File: config.mk
export PLATFORM = ihp-sg13g2
export DESIGN_NAME = reduce_exec_flat
export DESIGN_NICKNAME = d
export VERILOG_FILES = /design/src/rtl/reduce_exec_if.sv /design/src/rtl/reduce_exec.sv /design/src/flat_wrapper.sv
export SDC_FILE = /design/constraint.sdc
export NUM_CORES = 1
export LEC_CHECK = 0
export BUFFER_PORTS_ARGS = -buffer_cell sg13g2_buf_2
export CAP_MARGIN = 20
export CORE_MARGIN = 20
export CORE_UTILIZATION = 62
export DETAILED_ROUTE_END_ITERATION = 6
export PLACE_DENSITY_LB_ADDON = 0.2
export SLEW_MARGIN = 40
export SYNTH_ARGS = -nofsm -noshare
export SYNTH_HDL_FRONTEND = slang
export SYNTH_SLANG_ARGS = --single-unit
File: constraint.sdc
create_clock -name clk -period 2.8 [get_ports clk]
set_clock_uncertainty 0.05 [all_clocks]
set_input_delay 0.56 -clock clk [delete_from_list [all_inputs] [get_ports clk]]
set_output_delay 0.56 -clock clk [all_outputs]
set_load 0.005 [all_outputs]
File: src/rtl/reduce_exec_if.sv
// reduce_exec_if: handshake bundle between the reduction engine and its two FIFOs.
//   ififo_rdy      input FIFO non-empty, idata valid (show-ahead)
//   idata          input FIFO head word
//   ififo_pop      engine consumes the head word this cycle
//   op_mode        operator presented alongside a header word
//   ofifo_not_full output FIFO can accept a word
//   ofifo_push     engine writes odata this cycle
//   odata          result word
// Modport master is the engine side; slave is the FIFO/environment side.
interface reduce_exec_if #(
  parameter int DWIDTH = 8
);
  logic              ififo_rdy;
  logic [DWIDTH-1:0] idata;
  logic              ififo_pop;
  logic [1:0]        op_mode;
  logic              ofifo_not_full;
  logic              ofifo_push;
  logic [DWIDTH-1:0] odata;

  modport master (
    input  ififo_rdy,
    input  idata,
    input  op_mode,
    input  ofifo_not_full,
    output ififo_pop,
    output ofifo_push,
    output odata
  );

  modport slave (
    output ififo_rdy,
    output idata,
    output op_mode,
    output ofifo_not_full,
    input  ififo_pop,
    input  ofifo_push,
    input  odata
  );
endinterface

File: src/rtl/reduce_exec.sv
// reduce_exec: packet-reduction engine. Reads length-prefixed packets from a
// show-ahead input FIFO, folds the payload with XOR/ADD/AND/OR chosen at the
// header, and pushes one result word per packet into the output FIFO.
// Ports:
//   clk, rst   clock and synchronous active-high reset
//   bus        reduce_exec_if.master (input/output FIFO handshakes, op_mode, odata)
//   exec_idle  high while in IDLE
//   err_len    one-cycle pulse after a header longer than MAX_LEN is popped
//   pkt_cnt    results pushed since reset, wrapping
//   state      current FSM encoding (IDLE=0, DATA=1, PUSH=2)
module reduce_exec #(
  parameter int DWIDTH   = 8,
  parameter int CNTWIDTH = 8,
  parameter int MAX_LEN  = 255,
  parameter int PCWIDTH  = 16
) (
  input  logic               clk,
  input  logic               rst,
  reduce_exec_if.master      bus,
  output logic               exec_idle,
  output logic               err_len,
  output logic [PCWIDTH-1:0] pkt_cnt,
  output logic [1:0]         state
);

  typedef enum logic [1:0] {
    IDLE = 2'd0,
    DATA = 2'd1,
    PUSH = 2'd2
  } state_t;

  state_t              cur_state;
  state_t              nxt_state;
  logic [DWIDTH-1:0]   acc;
  logic [CNTWIDTH-1:0] cnt;
  logic [1:0]          op;

  logic [CNTWIDTH-1:0] hdr_len;
  logic                hdr_load;
  logic                data_pop;
  logic                pop;
  logic                push;
  logic [DWIDTH-1:0]   identity;
  logic [DWIDTH-1:0]   combined;

  // Upper header bits beyond the length field are ignored.
  assign hdr_len = bus.idata[CNTWIDTH-1:0];

  // AND must start from all-ones so the first payload word passes through.
  assign identity = (bus.op_mode == 2'd2) ? '1 : '0;

  always_comb begin
    combined = acc;
    case (op)
      2'd0:    combined = acc ^ bus.idata;
      2'd1:    combined = acc + bus.idata;
      2'd2:    combined = acc & bus.idata;
      default: combined = acc | bus.idata;
    endcase
  end

  // Next-state and handshake decode. A header may be taken either from IDLE
  // or in the same cycle the previous result is pushed, which is what lets
  // back-to-back packets run without a bubble.
  always_comb begin
    nxt_state = cur_state;
    pop       = 1'b0;
    push      = 1'b0;
    hdr_load  = 1'b0;
    data_pop  = 1'b0;
    case (cur_state)
      IDLE: begin
        if (bus.ififo_rdy) begin
          pop       = 1'b1;
          hdr_load  = 1'b1;
          nxt_state = (hdr_len == '0) ? PUSH : DATA;
        end
      end
      DATA: begin
        if (bus.ififo_rdy) begin
          pop      = 1'b1;
          data_pop = 1'b1;
          if (cnt == CNTWIDTH'(1)) nxt_state = PUSH;
        end
      end
      PUSH: begin
        if (bus.ofifo_not_full) begin
          push = 1'b1;
          if (bus.ififo_rdy) begin
            pop       = 1'b1;
            hdr_load  = 1'b1;
            nxt_state = (hdr_len == '0) ? PUSH : DATA;
          end else begin
            nxt_state = IDLE;
          end
        end
      end
      default: nxt_state = IDLE;
    endcase
  end

  always_ff @(posedge clk) begin
    if (rst) cur_state <= IDLE;
    else     cur_state <= nxt_state;
  end

  // Datapath: accumulator, remaining count, latched operator and status.
  // An oversize length only flags err_len; the packet is still consumed in
  // full so the stream stays aligned.
  always_ff @(posedge clk) begin
    if (rst) begin
      acc     <= '0;
      cnt     <= '0;
      op      <= 2'd0;
      pkt_cnt <= '0;
      err_len <= 1'b0;
    end else begin
      err_len <= hdr_load && (32'(hdr_len) > 32'(MAX_LEN));
      if (hdr_load) begin
        cnt <= hdr_len;
        op  <= bus.op_mode;
        acc <= identity;
      end else if (data_pop) begin
        acc <= combined;
        cnt <= cnt - CNTWIDTH'(1);
      end
      if (push) pkt_cnt <= pkt_cnt + PCWIDTH'(1);
    end
  end

  assign bus.ififo_pop  = pop;
  assign bus.ofifo_push = push;
  assign bus.odata      = acc;
  assign exec_idle      = (cur_state == IDLE);
  assign state          = cur_state;

endmodule

File: src/flat_wrapper.sv
// flat-port wrapper written by rule: the top's interface ports become plain ports
module reduce_exec_flat 
#(
  parameter int DWIDTH   = 8,
  parameter int CNTWIDTH = 8,
  parameter int MAX_LEN  = 255,
  parameter int PCWIDTH  = 16
)
  (clk, rst, exec_idle, err_len, pkt_cnt, state, bus_ififo_rdy, bus_idata, bus_op_mode, bus_ofifo_not_full, bus_ififo_pop, bus_ofifo_push, bus_odata);
  reduce_exec_if #(.DWIDTH(DWIDTH)) bus_i ();
  input  logic clk;
  input  logic rst;
  output logic exec_idle;
  output logic err_len;
  output logic [PCWIDTH-1:0] pkt_cnt;
  output logic [1:0] state;
  input wire logic [$bits(bus_i.ififo_rdy)-1:0] bus_ififo_rdy;
  input wire logic [$bits(bus_i.idata)-1:0] bus_idata;
  input wire logic [$bits(bus_i.op_mode)-1:0] bus_op_mode;
  input wire logic [$bits(bus_i.ofifo_not_full)-1:0] bus_ofifo_not_full;
  output wire logic [$bits(bus_i.ififo_pop)-1:0] bus_ififo_pop;
  output wire logic [$bits(bus_i.ofifo_push)-1:0] bus_ofifo_push;
  output wire logic [$bits(bus_i.odata)-1:0] bus_odata;
  assign bus_i.ififo_rdy = bus_ififo_rdy;
  assign bus_i.idata = bus_idata;
  assign bus_i.op_mode = bus_op_mode;
  assign bus_i.ofifo_not_full = bus_ofifo_not_full;
  assign bus_ififo_pop = bus_i.ififo_pop;
  assign bus_ofifo_push = bus_i.ofifo_push;
  assign bus_odata = bus_i.odata;
  reduce_exec #(.DWIDTH(DWIDTH), .CNTWIDTH(CNTWIDTH), .MAX_LEN(MAX_LEN), .PCWIDTH(PCWIDTH)) u_core (.clk(clk), .rst(rst), .bus(bus_i), .exec_idle(exec_idle), .err_len(err_len), .pkt_cnt(pkt_cnt), .state(state));
endmodule
== Word-level counts from Yosys, hierarchy flattened ==
Index checks and enable logic that the tools add are counted.

* Add/sub/neg operators: 3
* Eq/ne operators: 10
* Muxes and demuxes: 20
* Bitwise gates (word level): 3
* Reduce and logical (&&, ||, !) cells: 6

{| class="wikitable"
|+ Operator list
! operator !! count
|-
| $mux 8 || 5
|-
| $pmux 8 s3 || 1
|-
| $add 16x1->16 const B || 1
|-
| $mux 2 || 6
|-
| $add 8x8->8 || 1
|-
| $and 8x8->8 || 1
|-
| $eq 8x1->1 const B || 1
|-
| $logic_not 8->1 || 1
|-
| $or 8x8->8 || 1
|-
| $sub 8x1->8 const B || 1
|-
| $xor 8x8->8 || 1
|-
| $eq 2x2->1 const B || 3
|-
| $pmux 2 s3 || 1
|-
| $mux 1 || 5
|-
| $eq 2x1->1 const B || 2
|-
| $logic_not 2->1 || 2
|-
| $ne 2x1->1 const B || 2
|-
| $ne 2x2->1 const B || 2
|-
| $pmux 1 s2 || 2
|-
| $reduce_and 4->1 || 1
|-
| $reduce_bool 2->1 || 1
|-
| $reduce_or 2->1 || 1
|}

* Bits in registers: 36
* Output and inout port bits: 30

== Logic depth before layout (Yosys ltp) ==
Gate-level depths: netlist of run 1.

* Word-level depth: 5
* Gate-level depth with buffers: 8
* Gate-level depth less buffers: 7

== Least setup slack after synthesis of run 1 ==
No wires, ideal clock.

* Kind: input to register
* Start point: input port bus_ofifo_not_full
* End point: register u_core.pkt_cnt[15]
* Setup time: 0.122 ns
* Arrival time: 1.566 ns
* Required time: 2.628 ns
* Path slack: 1.062 ns
* Stages: 7
* Path buffers: 0
* Cell sequence: nand3b_1 > nor4_2 > and3_2 > and3_2 > nand4_1 > xor2_1 > nor2_1

* Cells in the longest elaborated chain, start to end: 2

{| class="wikitable"
|+ Ends and longest elaborated chain
! what !! line !! text
|-
| start, declared || flat_wrapper.sv:20 || <nowiki>input wire logic [$bits(bus_i.ofifo_not_full)-1:0] bus_ofifo_not_full;</nowiki>
|-
| $mux 1 || reduce_exec.sv:87 || <nowiki>if (bus.ofifo_not_full) begin</nowiki>
|-
| $mux 1 || reduce_exec.sv:71 || <nowiki>case (cur_state)</nowiki>
|-
| end signal, assigned || reduce_exec.sv:127 || <nowiki>if (push) pkt_cnt <= pkt_cnt + PCWIDTH'(1);</nowiki>
|-
| end, declared || reduce_exec.sv:22 || <nowiki>output logic [PCWIDTH-1:0] pkt_cnt,</nowiki>
|}

No other way between the ends.
A chain may end at the register's enable or synchronous reset.

== Final worst setup path of run 1 ==
* Start point: input port bus_ofifo_not_full
* End point: output port bus_ififo_pop

* Cells in the longest elaborated chain, start to end: 2

{| class="wikitable"
|+ Ends and longest elaborated chain
! what !! line !! text
|-
| $mux 1 || reduce_exec.sv:87 ||
|-
| $pmux 1 s2 || reduce_exec.sv:71 ||
|-
| end, declared || flat_wrapper.sv:21 || <nowiki>output wire logic [$bits(bus_i.ififo_pop)-1:0] bus_ififo_pop;</nowiki>
|}

No other way between the ends.

==> metrics, run 1 <==
worst slew pin tran approximately 330 ps; Routed WL between 8 and 9 mm; Sw Share 0.204; Reg power frac 0.648; Worst Setup End Kind primary output; total power 1150 uW; Cells on Worst Hold Path 2; Worst Path Arrival ~1300 ps; Metal3 Wirelength around 3.6 mm; initial core utilization 0.654; Seq cells post-synth 36; startpoint types primary input; Max-Cap Viols 0; drt pass-1 iters 4; RSZ-0062 raised after global routing false; TritonCTS clock tree done; Clk pin slew, worst setup/hold paths around 40 ps; PwrDens about 220 nW/um^2; Yosys warnings 1; detailed-route wire length per cell about 22 um; hold buffers post-CTS 0; Reg-to-Reg End u_core.pkt_cnt[15]; max-fanout violation count 0; Final setup violation count 0; Root Driver buf_4; cts bufs inserted 9; Netlist cell types 29; CTS max path bufs 2; H-tree depth 3; remaining routing DRC violations 0; Avg Cell Area, Syn roughly 14 um^2; max-slew violations 0; Setup TNS 0 ps; GRT overflow 0; Hold Crit Start u_core.cnt[6]; CP Cell Sequence buf_2 -> nor2b_1 -> o21ai_1 -> inv_1 -> buf_2; ANT nets after route 0; Worst Path Required around 2200 ps; slowest CP cell o21ai_1; P&R area growth vs syn 18.6%; FP Rows 21; # IOs 44; Die Ht 123 um; largest net degree at the start of global routing 9; Vias/cell 6.08; Mapped Cells about 300; Pint 912 uW; most frequent cells in the layout buf_2, nor2_1, dfrbpq_1, tiehi, o21ai_1; Fmax approximately 530 MHz; Setup Buffers After CTS 0; fraction of final layout cells sized beyond drive strength 1 0.135; worst min-delay path category register to register; vias in the first global route 2,277; fin nets 412; final hold viol count 0; Period Utilization, post-route 0.675; num tapcells 0; final hold slack 265 ps; Logic pwr share 0.141; DP HPWL 6.93 mm; crit path max fanout 7; Total GRT Usage 0.0797; Cell Area, Synth 4310 um^2; Die ar. roughly 15,000 um^2; Slew headroom 0.870; post-synthesis sequential area ratio 0.409; die width 123 um; Core Box Area around 6600 um^2; WS Path Type primary input to primary output; reg2reg path depth 7; Hold EP u_core.cnt[6]; # clock sinks 36; Max stage delay on crit path between 200 and 250 ps; Clock Latency Late Sink between 200 and 250 ps; Cells after DPL between 300 and 400; static leakage about 0.12 uW; initial antenna violation count 0; drt first-iter violations 108; first-pass GRT wire length 14.0 mm; port bufs 42; status finished clean; fin cells 400; GPL Wtd Cong approximately 0.51; Resized cells post-CTS 0; P_sw ~230 uW; most frequent CP cell buf_2; worst reg2reg setup slack roughly 1200 ps; clock power share 0.211; most common cell after layout, fill and taps aside buf_2; worst flop-to-flop path startpoint u_core.state[0]; WL Metal4 roughly 450 um; via count roughly 2,400; Worst VDD drop 3.19 mV; Metal2 wire length between 4 and 5 mm; ant diodes 0; fin crit period ~1900 ps
-- state kept, by name (all words and copies together) (netlist names) --
register          cells
u_core.bus.odata      8
u_core.state          2
u_core.cnt            8
u_core.pkt_cnt       16
u_core.op             2
-- area by class of cell --
type	count	area, um^2
fillers	302	1480
inverters	16	87.1
repair buffers	57	490
clock buffers	9	131
clock inverters	4	21.8
tie cells	37	269
flip-flops and latches	36	1760
multi-input cells	241	2350
-- routing by layer --
layer   GRT usage  up-vias  share of wire
Metal5          0        -              0
Metal4    0.00185        0          0.051
Metal3      0.112       97           0.40
Metal2      0.219     1099           0.54
Metal1          -     1237              -
-- per-stage QoR --
stage	cell area, um^2	worst slack, ps	util
final	5110	910	0.775
after global routing	5110	851	0.775
after CTS	5110	923	0.775
after detailed placement	4960	828	0.752
after global placement	4960	888	0.752
after floorplan	4560	1060	-
-- cell families (layout without fill, tap and decap cells) --
| kind of cell | after synthesis | in the layout | share of synthesized area |
|---|---|---|---|
| compound gates | 74 | 74 | 0.170 |
| flops | 36 | 36 | 0.409 |
| other cells | 2 | 37 | 0.00337 |
| mux | 4 | 4 | 0.0168 |
| simple gates | 141 | 141 | 0.284 |
| buf+inv | 29 | 86 | 0.0421 |
| xor+xnor | 22 | 22 | 0.0741 |
-- power by group through the flow --
| stage | Clock (uW) | Sequential, uW | Combinational, uW |
|---|---|---|---|
| after floorplan | 0 | 745 | 110 |
| after global placement | 0 | 749 | 153 |
| after detailed placement | 0 | 750 | 157 |
| after CTS | 246 | 742 | 159 |
| after global routing | 268 | 744 | 179 |
| final | 242 | 742 | 162 |
-- critical path, delay by kind of cell --
family | cells | cell delay, ps
AOI/OAI and AO/OA | 1 | 230
buffers and inverters | 3 | 420
and+or+nand+nor | 1 | 70
-- cell usage after synthesis, drive strengths merged --
master,instances,area (um^2)
nand2b,3,27.2
tielo,1,7.26
xnor2,10,145
nand3b,3,38.1
nand3,14,127
a21o,5,63.5
or2,7,63.5
inv,16,87.1
a22oi,3,32.5
nor3,16,145
mux2,4,72.6
tiehi,1,7.26
nor4,7,87.1
buf,13,94.3
nor2,41,298
o21ai,32,290
or3,1,12.7
a21oi,27,245
nand2,27,196
dfrbpq,36,1760
and3,5,63.5
nand4,4,43.5
and4,1,14.5
xor2,12,174
nor2b,8,72.6
and2,4,36.3
a221oi,7,102
-- how the worst max path moves through the flow --
| stage | start | end | slack, ps | cells after the start |
|---|---|---|---|---|
| finish | bus_ofifo_not_full | bus_ififo_pop | 910 | 5 |
| global route | bus_ofifo_not_full | bus_ififo_pop | 850 | 5 |
| CTS | bus_ofifo_not_full | bus_ififo_pop | 920 | 5 |
| detailed placement | bus_ofifo_not_full | u_core.pkt_cnt[14] | 830 | 8 |
| global placement | bus_ofifo_not_full | u_core.pkt_cnt[15] | 890 | 8 |
| floorplan | bus_ofifo_not_full | u_core.pkt_cnt[15] | 1060 | 7 |
Note: power is estimated with default switching activity, not from simulation.
==> run 2: changes to the inputs <==
- CORE_UTILIZATION: 62 -> 52
- clock period: 2.8 -> 1.7 ns (I/O delays scaled with it)
==> run 2 against run 1 <==
Non-clock buffer count up 9. Final cell count up 2.3%. Global-route usage down 0.90 points. Clock-buffer cell count unchanged. Final area up 1.3%. Utilization down 12 points.
==> metrics, run 2 (same netlist as run 1, synthesis figures left out) <==
Die ar. 17,200 um^2 (+13%); total power 1900 uW (+65%); Logic pwr share 0.142 (about the same); Sw Share 0.206 (+0.00236); Period Utilization, post-route 0.911; worst min-delay path category primary input to register; GPL Wtd Cong 0.502 (-2.2%); port bufs 42 (unchanged); Core Box Area 7890 um^2 (+20%); max-slew violations 0 (unchanged); GRT overflow 0 (unchanged); Clock Latency Late Sink 230 ps (about the same); Setup TNS 0 ps (unchanged); drt first-iter violations 160 (+48%); Fmax between 600 and 700 MHz; fin nets 421 (+2.2%); Worst Setup End Kind primary output; initial antenna violation count 0 (unchanged); Setup WS post-layout 152 ps (-758 ps); Fillers 434 (+44%); Root Driver buf_4; Vias/cell 5.85 (-3.8%); WS Path Type register to primary output; initial core utilization 0.546 (-0.107); cts bufs inserted 9 (unchanged); startpoint types register; remaining routing DRC violations 0 (unchanged); most common cell after layout, fill and taps aside buf_2; max-fanout violation count 0 (unchanged); H-tree depth 3 (unchanged); pre-CTS setup slack 79.2 ps (-748 ps); FP Rows 23 (+9.5%); post-layout util 0.656 (-0.119); Routed WL 8.70 mm (-1.3%); num tapcells 0 (unchanged); TritonCTS clock tree done; worst slew pin tran 301 ps (-24.6 ps); static leakage 0.187 uW (+61%); Final setup violation count 0 (unchanged); Slew headroom 0.880 (+0.00982); via count 2,393 (-1.6%); CTS max path bufs 2 (unchanged); hold buffers post-CTS 0 (unchanged); DP HPWL 6.94 mm (+0.12%); crit path max fanout 7 (unchanged); RSZ-0062 raised after global routing false; final hold viol count 0 (unchanged); ANT nets after route 0 (unchanged); final hold slack 235 ps (-30.0 ps); vias in the first global route 2,299 (+0.97%); Max-Cap Viols 0 (unchanged); # IOs 44 (unchanged); # clock sinks 36 (unchanged); Top reg by flops u_core.pkt_cnt; first-pass GRT wire length 13.8 mm (-1.1%); Worst Path Required 1310 ps (-880 ps); Total GRT Usage 0.0707 (-0.00904); clock power share 0.214 (+0.003); Worst Path Arrival 1160 ps (-120 ps); Pint 1500 uW (+65%); detailed-route wire length per cell 21.3 um (-3.5%); P_sw 391 uW (+67%); fin crit period approximately 1500 ps; Largest register FFs 16 (unchanged); Clk pin slew, worst setup/hold paths 40 ps (about the same); die width 131 um (+6.2%); fraction of final layout cells sized beyond drive strength 1 0.132 (-0.00297); P&R area growth vs syn 20.1%; Resized cells post-CTS 0 (unchanged); largest net degree at the start of global routing 9 (unchanged); ant diodes 0 (unchanged); status finished clean; Reg power frac 0.644 (-0.004); Die Ht 131 um (+6.2%); PwrDens 366 nW/um^2 (+63%); drt pass-1 iters 4 (unchanged); Worst VDD drop 7.14 mV (+120%); most frequent cells in the layout buf_2, nor2_1, dfrbpq_1, tiehi, o21ai_1
==> run 2: layout make-up <==
class / count / area (um^2) / area share
inverters: 16 / 87.1 / 0.0168
flip-flops and latches: 36 / 1760 / 0.341
repair buffers: 66 / 555 / 0.107
tie cells: 37 / 269 / 0.0519
clock inverters: 4 / 21.8 / 0.00421
clock buffers: 9 / 131 / 0.0252
multi-input cells: 241 / 2350 / 0.454
==> run 2: worst max-delay path, stage by stage, from the launching register on <==
cell      delay (ps)
dfrbpq_1         250
inv_1             80
o21ai_1          260
inv_1            210
buf_2            130
==> run 2: through the flow <==
step,std cells,instance area [um^2]
final,409,5180
after floorplan,343,4560
after global routing,409,5180
after CTS,409,5180
after detailed placement,396,5020
after global placement,396,5020
==> run 2: power groups by stage <==
stage	Clock, uW	Combinational [uW]	Sequential, uW
final	406	269	1220
after CTS	419	266	1220
after global placement	0	258	1230
after global routing	447	300	1220
after floorplan	0	181	1230
after detailed placement	0	264	1240
==> run 2: repair_timing <==
action	CTS	global route
endpoints found under the setup margin	0	1
setup buffers	0	0
endpoints found under the hold margin	0	0
==> run 2: metal layers <==
| metal | routed length [um] | up-vias | GRT usage |
|---|---|---|---|
| Metal5 | 0 | - | 0 |
| Metal4 | 313 | 0 | 0 |
| Metal3 | 3570 | 61 | 0.0988 |
| Metal2 | 4810 | 1071 | 0.197 |
| Metal1 | - | 1261 | - |
==> run 2: path summary, 6_finish.rpt <==
kind / start / to / slack (ps) / cells after the start
setup / recovery: u_core.state[1] / bus_ififo_pop / 150 / 4
hold / removal: rst / u_core.op[0] / 240 / 2
setup reg to reg: u_core.bus.odata[4] / u_core.bus.odata[5] / 200 / 7
hold reg to reg: u_core.cnt[6] / u_core.cnt[6] / 270 / 2
